The PDK used here is ASAP7 with modified .lib files: the timing, capacitance and power values were changed, while the .lef, .gds and wire RC files are unchanged. All results below are for the modified .lib, and differ from what the original PDK gives.

## config.mk

```make
export PLATFORM = asap7
export DESIGN_NAME = seq_gen
export DESIGN_NICKNAME = d
export VERILOG_FILES = /design/src/rtl/seq_gen.sv
export SDC_FILE = /design/constraint.sdc
export NUM_CORES = 1
export LEC_CHECK = 0
export ABC_CLOCK_PERIOD_IN_PS = 860
export BUFFER_PORTS_ARGS = -buffer_cell BUFx2_ASAP7_75t_R
export CAP_MARGIN = 30
export CORE_MARGIN = 2
export CORE_UTILIZATION = 30
export CORNER = TC
export CTS_BUF_LIST = BUFx4_ASAP7_75t_R BUFx8_ASAP7_75t_R
export DETAILED_ROUTE_END_ITERATION = 7
export MAX_ROUTING_LAYER = M5
export PLACE_DENSITY = 0.47
export RECOVER_POWER = 25
export SYNTH_ARGS = -nofsm -noshare
export SYNTH_HDL_FRONTEND = slang
export SYNTH_SLANG_ARGS = --single-unit
export TC_NLDM_LIB_FILES = /design/modified/asap7sc7p5t_AO_RVT_TT_nldm_211120.lib /design/modified/asap7sc7p5t_INVBUF_RVT_TT_nldm_220122.lib /design/modified/asap7sc7p5t_OA_RVT_TT_nldm_211120.lib /design/modified/asap7sc7p5t_SIMPLE_RVT_TT_nldm_211120.lib /design/modified/asap7sc7p5t_SEQ_RVT_TT_nldm_220123.lib
```

## constraint.sdc

```tcl
# times in ps, capacitances in fF
create_clock -name clk -period 860 [get_ports clk]
set_input_delay 86 -clock clk [delete_from_list [all_inputs] [get_ports clk]]
set_output_delay 86 -clock clk [all_outputs]
set_load 5 [all_outputs]
```

## src/rtl/seq_gen.sv

```systemverilog
// Serial pattern generator: shifts a captured pattern out MSB-first, repeated
// rep+1 times, with registered x/valid/busy/done outputs.
module seq_gen #(
    parameter int WIDTH = 8
) (
    input  logic                     clk,
    input  logic                     rst,
    input  logic                     start,
    input  logic                     abort,
    input  logic [WIDTH-1:0]         pattern,
    input  logic [$clog2(WIDTH):0]   len,
    input  logic [3:0]               rep,
    output logic                     x,
    output logic                     valid,
    output logic                     busy,
    output logic                     done
);

    localparam int LW = $clog2(WIDTH) + 1;

    typedef enum logic [1:0] {
        IDLE  = 2'd0,
        SHIFT = 2'd1,
        DONE  = 2'd2
    } state_e;

    state_e           state_q, state_d;
    logic [WIDTH-1:0] sr_q, sr_d;
    logic [WIDTH-1:0] pat_q, pat_d;
    logic [LW-1:0]    len_q, len_d;
    logic [LW-1:0]    bit_cnt_q, bit_cnt_d;
    logic [3:0]       rep_cnt_q, rep_cnt_d;
    logic             x_q, x_d;
    logic             valid_q, valid_d;
    logic             busy_q, busy_d;
    logic             done_q, done_d;

    logic [LW-1:0]    len_clamp;
    logic [WIDTH-1:0] aligned;

    // The pattern is stored left-aligned so the next bit is always the MSB,
    // whatever len was; bit_cnt counts bits still to come in this repetition.
    always_comb begin
        // NOTE: every signal gets a default first so no path leaves it unassigned (no latches).
        state_d   = state_q;
        sr_d      = sr_q;
        pat_d     = pat_q;
        len_d     = len_q;
        bit_cnt_d = bit_cnt_q;
        rep_cnt_d = rep_cnt_q;
        x_d       = 1'b0;
        valid_d   = 1'b0;
        busy_d    = 1'b0;
        done_d    = 1'b0;

        len_clamp = (len > LW'(WIDTH)) ? LW'(WIDTH) : len;
        aligned   = pattern << (WIDTH - int'(len_clamp));

        case (state_q)
            IDLE: begin
                if (start && !abort) begin
                    pat_d     = aligned;
                    len_d     = len_clamp;
                    rep_cnt_d = rep;
                    busy_d    = 1'b1;
                    if (len_clamp == '0) begin
                        state_d = DONE;
                        done_d  = 1'b1;
                    end else begin
                        state_d   = SHIFT;
                        x_d       = aligned[WIDTH-1];
                        sr_d      = aligned << 1;
                        bit_cnt_d = len_clamp - LW'(1);
                        valid_d   = 1'b1;
                    end
                end
            end

            SHIFT: begin
                if (abort) begin
                    state_d   = IDLE;
                    sr_d      = '0;
                    bit_cnt_d = '0;
                    rep_cnt_d = '0;
                end else if (bit_cnt_q != '0) begin
                    x_d       = sr_q[WIDTH-1];
                    sr_d      = sr_q << 1;
                    bit_cnt_d = bit_cnt_q - LW'(1);
                    valid_d   = 1'b1;
                    busy_d    = 1'b1;
                end else if (rep_cnt_q != 4'd0) begin
                    // Next repetition starts immediately, no gap cycle.
                    x_d       = pat_q[WIDTH-1];
                    sr_d      = pat_q << 1;
                    bit_cnt_d = len_q - LW'(1);
                    rep_cnt_d = rep_cnt_q - 4'd1;
                    valid_d   = 1'b1;
                    busy_d    = 1'b1;
                end else begin
                    state_d = DONE;
                    done_d  = 1'b1;
                    busy_d  = 1'b1;
                end
            end

            DONE: begin
                state_d   = IDLE;
                sr_d      = '0;
                bit_cnt_d = '0;
                rep_cnt_d = '0;
            end

            default: begin
                state_d = IDLE;
            end
        endcase
    end

    // NOTE: sequential state uses non-blocking assignments only, so all flops update together.
    always_ff @(posedge clk or negedge rst) begin
        if (!rst) begin
            state_q   <= IDLE;
            sr_q      <= '0;
            pat_q     <= '0;
            len_q     <= '0;
            bit_cnt_q <= '0;
            rep_cnt_q <= '0;
            x_q       <= 1'b0;
            valid_q   <= 1'b0;
            busy_q    <= 1'b0;
            done_q    <= 1'b0;
        end else begin
            state_q   <= state_d;
            sr_q      <= sr_d;
            pat_q     <= pat_d;
            len_q     <= len_d;
            bit_cnt_q <= bit_cnt_d;
            rep_cnt_q <= rep_cnt_d;
            x_q       <= x_d;
            valid_q   <= valid_d;
            busy_q    <= busy_d;
            done_q    <= done_d;
        end
    end

    assign x     = x_q;
    assign valid = valid_q;
    assign busy  = busy_q;
    assign done  = done_q;

endmodule

```

## asap7_excerpts/config.mk

```make
# Excerpt of asap7/config.mk
# A value set with ?= is a default, which the design's own settings replace.
export DONT_USE_CELLS          = *x1p*_ASAP7* *xp*_ASAP7*
export DONT_USE_CELLS          += SDF* ICG*
export IO_PLACER_H             ?= M4
export IO_PLACER_V             ?= M5
export MIN_ROUTING_LAYER       ?= M2
export MIN_CLK_ROUTING_LAYER   ?= M4
export MAX_ROUTING_LAYER       ?= M7
```

## asap7_excerpts/tech.lef

```lef
# Excerpt of asap7/lef/asap7_tech_1x_201209.lef
LAYER M1
  TYPE ROUTING ;
  DIRECTION VERTICAL ;
  PITCH 0.036 ;
  WIDTH 0.018 ;
END M1
LAYER M2
  TYPE ROUTING ;
  DIRECTION HORIZONTAL ;
  WIDTH 0.018 ;
  PITCH 0.045 0.036 ;
END M2
LAYER M3
  TYPE ROUTING ;
  DIRECTION VERTICAL ;
  PITCH 0.036 ;
  WIDTH 0.018 ;
END M3
LAYER M4
  TYPE ROUTING ;
  DIRECTION HORIZONTAL ;
  PITCH 0.048 ;
  WIDTH 0.024 ;
END M4
LAYER M5
  TYPE ROUTING ;
  DIRECTION VERTICAL ;
  PITCH 0.048 ;
  WIDTH 0.024 ;
END M5
LAYER M6
  TYPE ROUTING ;
  DIRECTION HORIZONTAL ;
  PITCH 0.064 ;
  WIDTH 0.032 ;
END M6
LAYER M7
  TYPE ROUTING ;
  DIRECTION VERTICAL ;
  PITCH 0.064 ;
  WIDTH 0.032 ;
  TYPE ROUTING ;
  DIRECTION VERTICAL ;
END M7
# Excerpt of asap7/lef/asap7sc7p5t_28_R_1x_220121a.lef
SITE asap7sc7p5t
  CLASS CORE ;
  SIZE 0.054 BY 0.270 ;
END asap7sc7p5t
```

## asap7_excerpts/setRC.tcl

```tcl
# Excerpt of asap7/setRC.tcl
# kohm/um and fF/um, for estimates until the routed wires are extracted.
set_layer_rc -layer M2 -resistance 4.62311E-02 -capacitance 1.84542E-01
set_layer_rc -layer M3 -resistance 3.63251E-02 -capacitance 1.53955E-01
set_layer_rc -layer M4 -resistance 2.03083E-02 -capacitance 1.89434E-01
set_layer_rc -layer M5 -resistance 1.93005E-02 -capacitance 1.71593E-01
set_layer_rc -layer M6 -resistance 1.18619E-02 -capacitance 1.76146E-01
set_layer_rc -layer M7 -resistance 1.25311E-02 -capacitance 1.47030E-01
set_wire_rc -signal -resistance 3.23151E-02 -capacitance 1.73323E-01
set_wire_rc -clock -resistance 5.13971E-02 -capacitance 1.44549E-01
```

## asap7_excerpts/modified/cells.lib

```liberty
/* modified .lib (not the original values) */
/* Excerpt of the modified library that the flow read. It holds, for a selection of cell families,
   the type with the most total area after synthesis (run 1). It also covers part of the worst setup
   path after layout (run 1). Delay tables are given for some arcs of that path, cut to the rows and
   columns near its slews and loads. Where several tables fit an arc's edges, the slowest sets its
   delay; tables that set no delay on this path are left out. The other tables are samples, cut to
   their first index points. All files have the units and conditions of the first. Everything else
   is left out. */
/* /design/modified/asap7sc7p5t_AO_RVT_TT_nldm_211120.lib (modified) */
library (asap7sc7p5t_AO_RVT_TT_nldm_211120) {
  delay_model : table_lookup;
  capacitive_load_unit (1,ff);
  leakage_power_unit : "1pW";
  time_unit : "1ps";
  voltage_unit : "1V";
  nom_voltage : 0.7;
  lu_table_template (delay_template_7x7_x1) {
    variable_1 : input_net_transition;
    variable_2 : total_output_net_capacitance;
  }
  power_lut_template (power_template_7x7_x1) {
    variable_1 : input_transition_time;
    variable_2 : total_output_net_capacitance;
  }
  cell (AO21x1_ASAP7_75t_R) {
    area : 0.08748;
    leakage_power () {
      value : 294.839;
    }
    pin (Y) {
      direction : output;
      function : "(A1 * A2) + (B)";
      timing () {
        related_pin : "B";
        timing_sense : positive_unate;
        timing_type : combinational;
        when : "(!A1 * A2)";
        cell_rise (delay_template_7x7_x1) {
          index_1 ("5, 10, 20, 40");
          index_2 ("0.72, 1.44");
          values ( \
            "16.5017, 20.2033", \
            "18.6175, 22.3264", \
            "22.1796, 25.8997", \
            "27.1555, 30.9347" \
          );
        }
      }
      internal_power () {
        related_pin : "B";
        when : "(!A1 * !A2)";
        rise_power (power_template_7x7_x1) {
          index_1 ("5, 10, 20");
          index_2 ("0.72, 1.44, 2.88");
          values ( \
            "0.116233, 0.120895, 0.124712", \
            "0.111449, 0.115848, 0.119805", \
            "0.106761, 0.110469, 0.115462" \
          );
        }
      }
    }
    pin (A1) {
      direction : input;
      capacitance : 0.44482;
    }
    pin (A2) {
      direction : input;
      capacitance : 0.456016;
    }
    pin (B) {
      direction : input;
      capacitance : 0.45659;
    }
  }
}
/* /design/modified/asap7sc7p5t_INVBUF_RVT_TT_nldm_220122.lib (modified) */
library (asap7sc7p5t_INVBUF_RVT_TT_nldm_211120) {
  lu_table_template (delay_template_7x7_x1) {
    variable_1 : input_net_transition;
    variable_2 : total_output_net_capacitance;
  }
  cell (BUFx3_ASAP7_75t_R) {
    area : 0.08748;
    leakage_power () {
      value : 495.219;
    }
    pin (Y) {
      direction : output;
      function : "A";
      timing () {
        related_pin : "A";
        timing_sense : positive_unate;
        timing_type : combinational;
        cell_rise (delay_template_7x7_x1) {
          index_1 ("5, 10, 20");
          index_2 ("1.44, 2.88");
          values ( \
            "21.6236, 25.0176", \
            "24.1223, 27.4994", \
            "28.763, 32.1065" \
          );
        }
      }
    }
    pin (A) {
      direction : input;
      capacitance : 0.472193;
    }
  }
  cell (INVx1_ASAP7_75t_R) {
    area : 0.04374;
    leakage_power () {
      value : 106.922;
    }
    pin (Y) {
      direction : output;
      function : "!A";
    }
    pin (A) {
      direction : input;
      capacitance : 0.495942;
    }
  }
  cell (INVx3_ASAP7_75t_R) {
    area : 0.0729;
    pin (Y) {
      direction : output;
      function : "!A";
      timing () {
        related_pin : "A";
        timing_sense : negative_unate;
        timing_type : combinational;
        cell_rise (delay_template_7x7_x1) {
          index_1 ("80, 160");
          index_2 ("1.44, 2.88");
          values ( \
            "22.9871, 30.4878", \
            "30.9944, 41.1414" \
          );
        }
      }
    }
    pin (A) {
      direction : input;
      capacitance : 1.41349;
    }
  }
}
/* /design/modified/asap7sc7p5t_OA_RVT_TT_nldm_211120.lib (modified) */
library (asap7sc7p5t_OA_RVT_TT_nldm_211120) {
  lu_table_template (delay_template_7x7_x1) {
    variable_1 : input_net_transition;
    variable_2 : total_output_net_capacitance;
  }
  power_lut_template (power_template_7x7_x1) {
    variable_1 : input_transition_time;
    variable_2 : total_output_net_capacitance;
  }
  cell (OA21x2_ASAP7_75t_R) {
    area : 0.10206;
    leakage_power () {
      value : 289.85;
    }
    pin (Y) {
      direction : output;
      function : "(A1 * B) + (A2 * B)";
      timing () {
        related_pin : "A1";
        timing_sense : positive_unate;
        timing_type : combinational;
        cell_rise (delay_template_7x7_x1) {
          index_1 ("40, 80, 160");
          index_2 ("1.44, 2.88, 5.76");
          values ( \
            "47.7595, 53.3801, 63.0618", \
            "59.4195, 65.1913, 74.9737", \
            "75.2592, 81.3293, 91.2941" \
          );
        }
      }
      internal_power () {
        related_pin : "B";
        when : "(!A1 * A2)";
        rise_power (power_template_7x7_x1) {
          index_1 ("5, 10, 20");
          index_2 ("1.44, 2.88");
          values ( \
            "0.175065, 0.183525", \
            "0.171332, 0.179537", \
            "0.167115, 0.170913" \
          );
        }
      }
    }
    pin (A1) {
      direction : input;
      capacitance : 0.610152;
    }
    pin (A2) {
      direction : input;
      capacitance : 0.64338;
    }
    pin (B) {
      direction : input;
      capacitance : 0.629919;
    }
  }
}
/* /design/modified/asap7sc7p5t_SIMPLE_RVT_TT_nldm_211120.lib (modified) */
library (asap7sc7p5t_SIMPLE_RVT_TT_nldm_211120) {
  lu_table_template (delay_template_7x7_x1) {
    variable_1 : input_net_transition;
    variable_2 : total_output_net_capacitance;
  }
  cell (AND3x1_ASAP7_75t_R) {
    area : 0.08748;
    leakage_power () {
      value : 248.877;
    }
    pin (Y) {
      direction : output;
      function : "(A * B * C)";
    }
    pin (A) {
      direction : input;
      capacitance : 0.595653;
    }
    pin (B) {
      direction : input;
      capacitance : 0.558545;
    }
    pin (C) {
      direction : input;
      capacitance : 0.557813;
    }
  }
  cell (AND3x4_ASAP7_75t_R) {
    area : 0.20412;
    pin (Y) {
      direction : output;
      function : "(A * B * C)";
      timing () {
        related_pin : "B";
        timing_sense : positive_unate;
        timing_type : combinational;
        cell_rise (delay_template_7x7_x1) {
          index_1 ("160, 320");
          index_2 ("2.88, 5.76");
          values ( \
            "65.4026, 71.2488", \
            "78.6053, 85.1026" \
          );
        }
      }
    }
    pin (A) {
      direction : input;
      capacitance : 1.00486;
    }
    pin (B) {
      direction : input;
      capacitance : 0.962371;
    }
    pin (C) {
      direction : input;
      capacitance : 0.994639;
    }
  }
  cell (NAND2x1_ASAP7_75t_R) {
    area : 0.08748;
    leakage_power () {
      value : 133.204;
    }
    pin (Y) {
      direction : output;
      function : "(!A) + (!B)";
      timing () {
        related_pin : "A";
        timing_sense : negative_unate;
        timing_type : combinational;
        cell_rise (delay_template_7x7_x1) {
          index_1 ("5, 10");
          index_2 ("0.72, 1.44");
          values ( \
            "11.4148, 14.6754", \
            "13.3018, 16.6694" \
          );
        }
      }
    }
    pin (A) {
      direction : input;
      capacitance : 0.841656;
    }
    pin (B) {
      direction : input;
      capacitance : 0.841781;
    }
  }
  cell (NOR2x1_ASAP7_75t_R) {
    area : 0.08748;
    leakage_power () {
      value : 114.067;
    }
    pin (Y) {
      direction : output;
      function : "(!A * !B)";
      timing () {
        related_pin : "A";
        timing_sense : negative_unate;
        timing_type : combinational;
        cell_rise (delay_template_7x7_x1) {
          index_1 ("5, 10");
          index_2 ("0.72, 1.44");
          values ( \
            "10.0658, 13.1087", \
            "11.6966, 14.7635" \
          );
        }
      }
    }
    pin (A) {
      direction : input;
      capacitance : 0.761034;
    }
    pin (B) {
      direction : input;
      capacitance : 0.773057;
    }
  }
  cell (OR3x1_ASAP7_75t_R) {
    area : 0.08748;
    leakage_power () {
      value : 243.015;
    }
    pin (Y) {
      direction : output;
      function : "(A) + (B) + (C)";
      timing () {
        related_pin : "A";
        timing_sense : positive_unate;
        timing_type : combinational;
        cell_rise (delay_template_7x7_x1) {
          index_1 ("20, 40");
          index_2 ("5.76, 11.52");
          values ( \
            "45.8364, 73.1238", \
            "50.5957, 77.8769" \
          );
        }
      }
    }
    pin (A) {
      direction : input;
      capacitance : 0.567849;
    }
    pin (B) {
      direction : input;
      capacitance : 0.53094;
    }
    pin (C) {
      direction : input;
      capacitance : 0.531214;
    }
  }
  cell (TIEHIx1_ASAP7_75t_R) {
    area : 0.04374;
    leakage_power () {
      value : 1.09604;
    }
    pin (H) {
      direction : output;
      function : "1";
    }
  }
  cell (XNOR2x2_ASAP7_75t_R) {
    area : 0.16038;
    leakage_power () {
      value : 300.402;
    }
    pin (Y) {
      direction : output;
      function : "(A * B) + (!A * !B)";
      timing () {
        related_pin : "A";
        timing_sense : positive_unate;
        timing_type : combinational;
        when : "B";
        cell_rise (delay_template_7x7_x1) {
          index_1 ("5, 10, 20");
          index_2 ("1.44, 2.88");
          values ( \
            "29.0473, 33.9495", \
            "30.5789, 35.4804", \
            "33.5609, 38.4462" \
          );
        }
      }
    }
    pin (A) {
      direction : input;
      capacitance : 0.962928;
    }
    pin (B) {
      direction : input;
      capacitance : 0.930945;
    }
  }
}
/* /design/modified/asap7sc7p5t_SEQ_RVT_TT_nldm_220123.lib (modified) */
library (asap7sc7p5t_SEQ_RVT_TT_nldm_220123) {
  lu_table_template (delay_template_7x7) {
    variable_1 : input_net_transition;
    variable_2 : total_output_net_capacitance;
  }
  power_lut_template (passive_power_template_7x1) {
    variable_1 : input_transition_time;
  }
  cell (DFFASRHQNx1_ASAP7_75t_R) {
    area : 0.37908;
    leakage_power () {
      value : 444.375;
    }
    pin (QN) {
      direction : output;
      function : "IQN";
      timing () {
        related_pin : "CLK";
        timing_sense : non_unate;
        timing_type : rising_edge;
        cell_fall (delay_template_7x7) {
          index_1 ("10, 20, 40");
          index_2 ("2.88, 5.76, 11.52, 23.04");
          values ( \
            "98.5919, 117.796, 148.711, 204.157", \
            "103.398, 122.605, 153.523, 208.97", \
            "111.503, 130.715, 161.656, 217.06" \
          );
        }
      }
    }
    pin (CLK) {
      direction : input;
      capacitance : 0.481415;
      internal_power () {
        when : "(!D * !RESETN * !SETN * !QN)";
        rise_power (passive_power_template_7x1) {
          index_1 ("5, 10, 20");
          values ( \
            "0.205601, 0.203363, 0.199606" \
          );
        }
      }
    }
    pin (D) {
      direction : input;
      capacitance : 0.584146;
    }
    pin (RESETN) {
      direction : input;
      capacitance : 0.769382;
    }
    pin (SETN) {
      direction : input;
      capacitance : 1.12263;
    }
    ff (IQN,IQNN) {
      clear : "!SETN";
      clocked_on : "CLK";
      next_state : "!D";
      preset : "!RESETN";
    }
  }
}
```

The following results are with the modified .lib, not the original.
== Use of the excerpt's cells after synthesis (run 1) ==
{| class="wikitable"
|+ Cells by type
! cell type !! number !! area of all instances (um2)
|-
| DFFASRHQNx1 || 33 || 12.510
|-
| AO21x1 || 24 || 2.100
|-
| OA21x2 || 19 || 1.939
|-
| NAND2x1 || 19 || 1.662
|-
| AND3x1 || 15 || 1.312
|-
| INVx1 || 26 || 1.137
|-
| NOR2x1 || 10 || 0.875
|-
| BUFx3 || 9 || 0.787
|-
| OR3x1 || 9 || 0.787
|-
| XNOR2x2 || 3 || 0.481
|-
| AND3x4 || 1 || 0.204
|-
| INVx3 || 1 || 0.073
|-
| TIEHIx1 || 1 || 0.044
|-
| other types (21) || 78 || 9.040
|-
| total || 248 || 32.951
|}

== Slew, load and delay along the final worst setup path (run 1) ==
With extracted wires. A load is pins plus wire; the timer also models wire resistance, so a delay can differ from the table's value at that load.

* Kind: reg2reg
* Clock arrival at the launching flip-flop: 79.6 ps

{| class="wikitable"
|+ Arc by arc
! cell type !! timing arc !! edge in and out !! wire delay to the input (ps) !! input transition (ps) !! load (fF) !! arc delay (ps) !! arrival at the output (ps)
|-
| DFFASRHQNx1 || CLK -> QN || rise -> fall || 0.0 || 34.0 || 6.86 || 133.9 || 213.5
|-
| INVx3 || A -> Y || fall -> rise || 0.3 || 93.6 || 0.61 || 19.8 || 233.6
|-
| AND3x1 || B -> Y || rise -> rise || 0.0 || 23.9 || 13.75 || 101.6 || 335.2
|-
| AND3x4 || B -> Y || rise -> rise || 3.1 || 169.4 || 3.78 || 68.0 || 406.3
|-
| OR3x1 || A -> Y || rise -> rise || 0.2 || 25.2 || 10.31 || 68.0 || 474.5
|-
| OA21x2 || A1 -> Y || rise -> rise || 0.9 || 117.7 || 0.49 || 63.0 || 538.4
|-
| AO21x1 || B -> Y || rise -> rise || 0.0 || 17.4 || 0.72 || 21.2 || 559.6
|}

* Arrival time: 559.7 ps
* Data required time: 917.1 ps
* Slack: 357.4 ps

The following results are with the modified .lib, not the original.
==> results of run 1 <==
## routing by layer
metal  GRT usage  routed length (um)  vias to the layer above
M7             -                   0                        -
M6             -                   0                        0
M5        0.0132                  20                        0
M4        0.0170                  58                       11
M3        0.0755                 324                       87
M2        0.0968                 309                     1357
M1             -                   -                      906
## metrics by stage
stage	setup WS, ps	std cells	utilization	hold WS (ps)
after floorplan	465	280	-	55.7
after global placement	371	359	0.339	84.2
after detailed placement	360	359	0.339	84.5
after CTS	358	367	0.346	25.6
after global routing	340	367	0.346	23.7
final	357	367	0.346	27.2
## synth_stat cells, drive strengths merged
master      n  share of area
INV        29          0.040
AO22        3          0.012
AND3       16          0.046
XOR2        2         0.0097
AND4        5          0.015
NOR2       10          0.027
AO21       24          0.064
OAI21      10          0.035
NAND2      19          0.050
OAI22       3          0.013
TIEHI       1         0.0013
AO221       6          0.027
BUF        21          0.062
OR2         6          0.016
AND2        7          0.019
AO32        5          0.018
XNOR2       3          0.015
OR4         2         0.0062
OA21       19          0.059
AOI22       2         0.0088
OA211       6          0.021
OA22        1         0.0044
AOI21       4          0.014
OR3         9          0.024
NOR3        1         0.0088
OA33        1         0.0044
DFFASRHQN  33           0.38
## cell families (layout without fill, tap and decap cells)
| family | after synthesis | after routing | share of synthesized area |
|---|---|---|---|
| compound gates | 84 | 84 | 0.281 |
| xor+xnor | 5 | 5 | 0.0243 |
| buf+inv | 50 | 61 | 0.102 |
| flops | 33 | 33 | 0.380 |
| other cells | 1 | 33 | 0.00133 |
| simple gates | 75 | 75 | 0.212 |
## final cells by class
type,instances,area share
multi-input cells,164,0.460
flip-flops and latches,33,0.338
well taps,76,0.0598
repair buffers,24,0.0476
tie cells,33,0.0390
inverters,29,0.0358
clock buffers,5,0.0138
clock inverters,3,0.00669
## state kept, by name (all words and copies together) (netlist names)
register	cells
bit_cnt_q	4
x	1
valid	1
state_q	2
rep_cnt_q	4
done	1
busy	1
sr_q	7
len_q	4
pat_q	8
## critical path, delay by kind of cell, from the launching register on
family / cells / cell delay (ps)
DFF: 1 / 134
AOI/OAI and AO/OA: 2 / 84
buffers and inverters: 1 / 20
and+or+nand+nor: 3 / 238
## how the worst max path moves through the flow
stage                    start           end  slack, ps  depth (start not counted)
detailed placement  state_q[0]  bit_cnt_q[3]        360                          6
floorplan           state_q[0]       sr_q[4]        465                          9
finish              state_q[0]  bit_cnt_q[3]        357                          6
global placement    state_q[0]       sr_q[3]        371                          6
global route        state_q[0]  bit_cnt_q[3]        340                          6
CTS                 state_q[0]  bit_cnt_q[3]        358                          6
## where the power goes
group          switching (W)  internal (W)
Clock              0.0000173    0.00000909
Combinational      0.0000480     0.0000491
Sequential         0.0000166     0.0000521
Total              0.0000820      0.000110
==> results.cfg, run 1 <==
[clock_tree]
cts_inserted_buffers = 5
cts-resized-gates = 0
cts_root_buffer = BUFx4
post_cts_hold_buffer_count = 0
clock_sink_count = 33
skew_pair_late_insertion_delay_ps = 80
clkSlewWorstSetupHoldPaths_ps = 34
cts-root-to-sink-buffers = 2
cts.htree.levels = 2
cts_post_setup_buffers_inserted = 0
cts_tree = done

[die]
floorplan.io_pins = 24
die_height_um = 14.5
fp.dieW_um = 14.5
floorplan.initialDensity = 0.308
core-area_um2 = 107
num_rows = 38
fp.dieArea_um2 = 210

[synthesis]
ys_seq_area_frac = 0.380
synth_cell_type_count = 34
synth.avg_cell_area_um2 = 0.133
syn_inst = 248
synth.ff_latch_count = 33
synth.yosys.warnings = 1
syn_area_um2 = 33.0

[timing]
clock_skew_ps = 5.31
final-max-slew-violation-count = 0
final_hold_viol_count = 0
final.setup.tns_ps = 0
setup_violation_total_in_the_final_timing_report = 0
fmaxAchievable_ghz = 1.99
finalCriticalPeriod_ps = 503
worst_pin_slew_ps = 214
period_share = 0.584
max_slew_margin = 0.332
grt_setup_unrepaired = false

[pwr]
power_density_mw_per_mm2 = 5190
max-vdd-ir-drop_uv = 2010
totalPowerFinal_w = 0.000192
leakagePower_nw = 44.9

[cells_and_area]
nets = 310
mostFrequentLayoutCells = DFFASRHQNx1 (33), TIEHIx1 (33), INVx1 (26)
drive_above_1_share = 0.282
layout.cell_area.non_filler_um2 = 37.0
fillCellCount = 550
ff_latch_area_um2 = 12.5
syn2layout_area_growth_pct = 12.4
area_used_by_multi_input_combinational_logic_um2 = 17.0
n_antenna_cell = 0

[run_status]
run_status = finished clean

[routing]
post_drt_antenna_nets = 0
firstDrtPassIters = 3
detail_route.drc_violations = 0
route.final.wire_length_um = 713
via_count = 2361
drt_first_iter_violations = 115
drt-wirelength-per-cell_um = 1.94
route.detailed.vias_per_inst = 6.43

[worst_setup_path]
worst_path_largest_cell_delay_ps = 134
worst-setup-path-type = reg -> reg
worst_path_max_delay_cell = DFFASRHQNx1
worst_setup_path_end_kind = register
worst_r2r_path_depth = 6
r2r_start = state_q[0]
r2r_setup_slack_ps = 357
arrival_ps = 560
worstPathRequired_ps = 917
startpoint_type = register
timing.critical_path.cells = INVx3, AND3x1, AND3x4, OR3x1, OA21x2, AO21x1
worst_r2r_endpoint = bit_cnt_q[3]
crit_fanout = 19

[placed_design]
globalplace.congestion = 0.574
dp.final_hpwl_um = 522
placement.cell_area_um2 = 36.3
placement.io_buffers = 23

[job]
max-cap-violations = 0

[global_route]
global_route_wire_length_before_repair_um = 1110
grt_overflow = 0
pin_count_of_the_biggest_net_entering_global_routing = 34
vias_in_the_first_global_route = 2113
groute.usage.overall = 0.0538

[min_path]
hold_path_startpoint = rep[3]
timing.hold.worst_path_depth = 2
hold_path_end = rep_cnt_q[3]
min-delay-path-class = in -> reg
Power figures use the tool's default switching activity.
==> inputs of run 2 (changes only) <==
--- a/config.mk
+++ b/config.mk
@@ -5,7 +5,7 @@
 export SDC_FILE = /design/constraint.sdc
 export NUM_CORES = 1
 export LEC_CHECK = 0
-export ABC_CLOCK_PERIOD_IN_PS = 860
+export ABC_CLOCK_PERIOD_IN_PS = 420
 export BUFFER_PORTS_ARGS = -buffer_cell BUFx2_ASAP7_75t_R
 export CAP_MARGIN = 30
 export CORE_MARGIN = 2
@@ -14,7 +14,7 @@
 export CTS_BUF_LIST = BUFx4_ASAP7_75t_R BUFx8_ASAP7_75t_R
 export DETAILED_ROUTE_END_ITERATION = 7
 export MAX_ROUTING_LAYER = M5
-export PLACE_DENSITY = 0.47
+export PLACE_DENSITY = 0.49
 export RECOVER_POWER = 25
 export SYNTH_ARGS = -nofsm -noshare
 export SYNTH_HDL_FRONTEND = slang
==> constraint.sdc (replaced) <==
# times in ps, capacitances in fF
create_clock -name clk -period 420 [get_ports clk]
set_input_delay 42 -clock clk [delete_from_list [all_inputs] [get_ports clk]]
set_output_delay 42 -clock clk [all_outputs]
set_load 5 [all_outputs]
The following results are with the modified .lib, not the original.
==> results.cfg, run 2 (synthesized netlist as in run 1, its figures left out) <==
[timing]
fmaxAchievable_ghz = 2.52
whs_ps = 2.79
setup_violation_total_in_the_final_timing_report = 0
final-max-slew-violation-count = 0
grt_setup_unrepaired = false
period_share = 0.946
final_hold_viol_count = 0
clock_skew_ps = 4.91
finalCriticalPeriod_ps = 397
worst_pin_slew_ps = 217
final.setup.tns_ps = 0
max_slew_margin = 0.323

[routing]
firstDrtPassIters = 3
route.final.wire_length_um = 711
via_count = 2344
drt_first_iter_violations = 69
detail_route.drc_violations = 0
drt-wirelength-per-cell_um = 1.86
post_drt_antenna_nets = 0
route.detailed.vias_per_inst = 6.14

[cells_and_area]
drive_above_1_share = 0.317
largest_reg_flops = 8
syn2layout_area_growth_pct = 16.3
reg_top3 = pat_q (8), sr_q (7)
nets = 325
n_antenna_cell = 0
final_util = 0.358
finalNonFillerCells = 382
top_register = pat_q
fillCellCount = 576
mostFrequentLayoutCells = DFFASRHQNx1 (33), TIEHIx1 (33), INVx1 (26)

[worst_setup_path]
crit_fanout = 8
timing.critical_path.cells = AND3x1, AND2x2, AND3x4, OR3x1, BUFx3, NAND2x1, OA21x2
worstPathRequired_ps = 474
worst_setup_path_end_kind = register
startpoint_type = register
worst-setup-path-type = reg -> reg
worst_path_largest_cell_delay_ps = 103
arrival_ps = 452
worst_path_max_delay_cell = DFFASRHQNx1

[die]
num_rows = 38
floorplan.initialDensity = 0.308
floorplan.io_pins = 24
fp.dieW_um = 14.5
core-area_um2 = 107
fp.dieArea_um2 = 210
die_height_um = 14.5

[clock_tree]
clock_sink_count = 33
cts_inserted_buffers = 5
cts.htree.levels = 2
cts-resized-gates = 0
post_cts_hold_buffer_count = 2
skew_pair_late_insertion_delay_ps = 79
cts_post_setup_buffers_inserted = 0
clkSlewWorstSetupHoldPaths_ps = 31
cts-root-to-sink-buffers = 2
cts_root_buffer = BUFx4
cts_tree = done

[min_path]
min-delay-path-class = in -> reg

[placed_design]
placement.io_buffers = 23
dp.final_hpwl_um = 539
numPlacedInstances = 372
globalplace.congestion = 0.580

[pwr]
share_comb_of_total_power = 0.545
power_density_mw_per_mm2 = 10500
leakagePower_nw = 49.4
power.switching_fraction = 0.416
max-vdd-ir-drop_uv = 3810
power.share.clock = 0.123
totalPowerFinal_w = 0.000401
total_switching_power_w = 0.000167
internal-power_w = 0.000234
power_frac_seq = 0.332

[global_route]
groute.usage.overall = 0.0530
pin_count_of_the_biggest_net_entering_global_routing = 34
global_route_wire_length_before_repair_um = 1100
vias_in_the_first_global_route = 2184
grt_overflow = 0

[run_status]
run_status = finished clean

[job]
max-cap-violations = 0
[run 2: cell types whose count changed in the layout (fill, tap and decap cells not counted)]
cell	change
INVx5	-1
INVx2	+2
BUFx2	+2
INVx3	-1
BUFx6f	+1
BUFx3	+12
[run 2: metrics by stage]
| stage | setup slack [ps] | cell area, um2 |
|---|---|---|
| final | 22.8 | 38.3 |
| after global routing | 11.1 | 38.3 |
| after CTS | 22.3 | 38.3 |
| after detailed placement | 24.3 | 37.5 |
| after global placement | 29.5 | 37.5 |
| after floorplan | 25.2 | 34.4 |
[run 2: worst max-delay path: cells and delay by family, from the launching register on]
family	cells	cell delay [ps]
buf+inv	1	47
simple gates	5	185
compound gates	1	34
flops	1	103
[run 2: metal layers]
layer  GRT usage  wire (um)  vias to the layer above
M7             -          0                        -
M6             -          0                        0
M5        0.0115         14                        0
M4        0.0164         59                        9
M3        0.0761        327                       87
M2        0.0948        310                     1312
M1             -          -                      936
[run 2: power by group through the flow]
stage | sequential [W] | combinational [W] | clock [W]
after detailed placement | 0.000136 | 0.000219 | 0
after floorplan | 0.000135 | 0.000192 | 0
after global placement | 0.000135 | 0.000219 | 0
after CTS | 0.000134 | 0.000220 | 0.0000505
final | 0.000133 | 0.000219 | 0.0000492
after global routing | 0.000136 | 0.000230 | 0.0000532
[run 2: worst paths after layout]
check | start | slack [ps] | cells after the start | to
worst min register to register | sr_q[4] | 82 | 1 | sr_q[4]
worst min-delay path | rep[2] | 3 | 3 | rep_cnt_q[2]
worst max-delay path | rep_cnt_q[1] | 23 | 7 | bit_cnt_q[0]
min in group asynchronous | rst | 11 | 2 | x
worst max register to register | rep_cnt_q[1] | 23 | 7 | bit_cnt_q[0]
max in group asynchronous | rst | 361 | 2 | bit_cnt_q[1]
[run 2: layout make-up]
class / instances / area [um2] / area share
Clock buffer: 5 / 0.510 / 0.0133
Sequential cell: 33 / 12.5 / 0.326
Tap cell: 76 / 2.22 / 0.0578
Timing Repair Buffer: 39 / 3.11 / 0.0810
Inverter: 29 / 1.33 / 0.0346
Tie cell: 33 / 1.44 / 0.0377
Clock inverter: 3 / 0.190 / 0.00494
Multi-Input combinational cell: 164 / 17.0 / 0.444
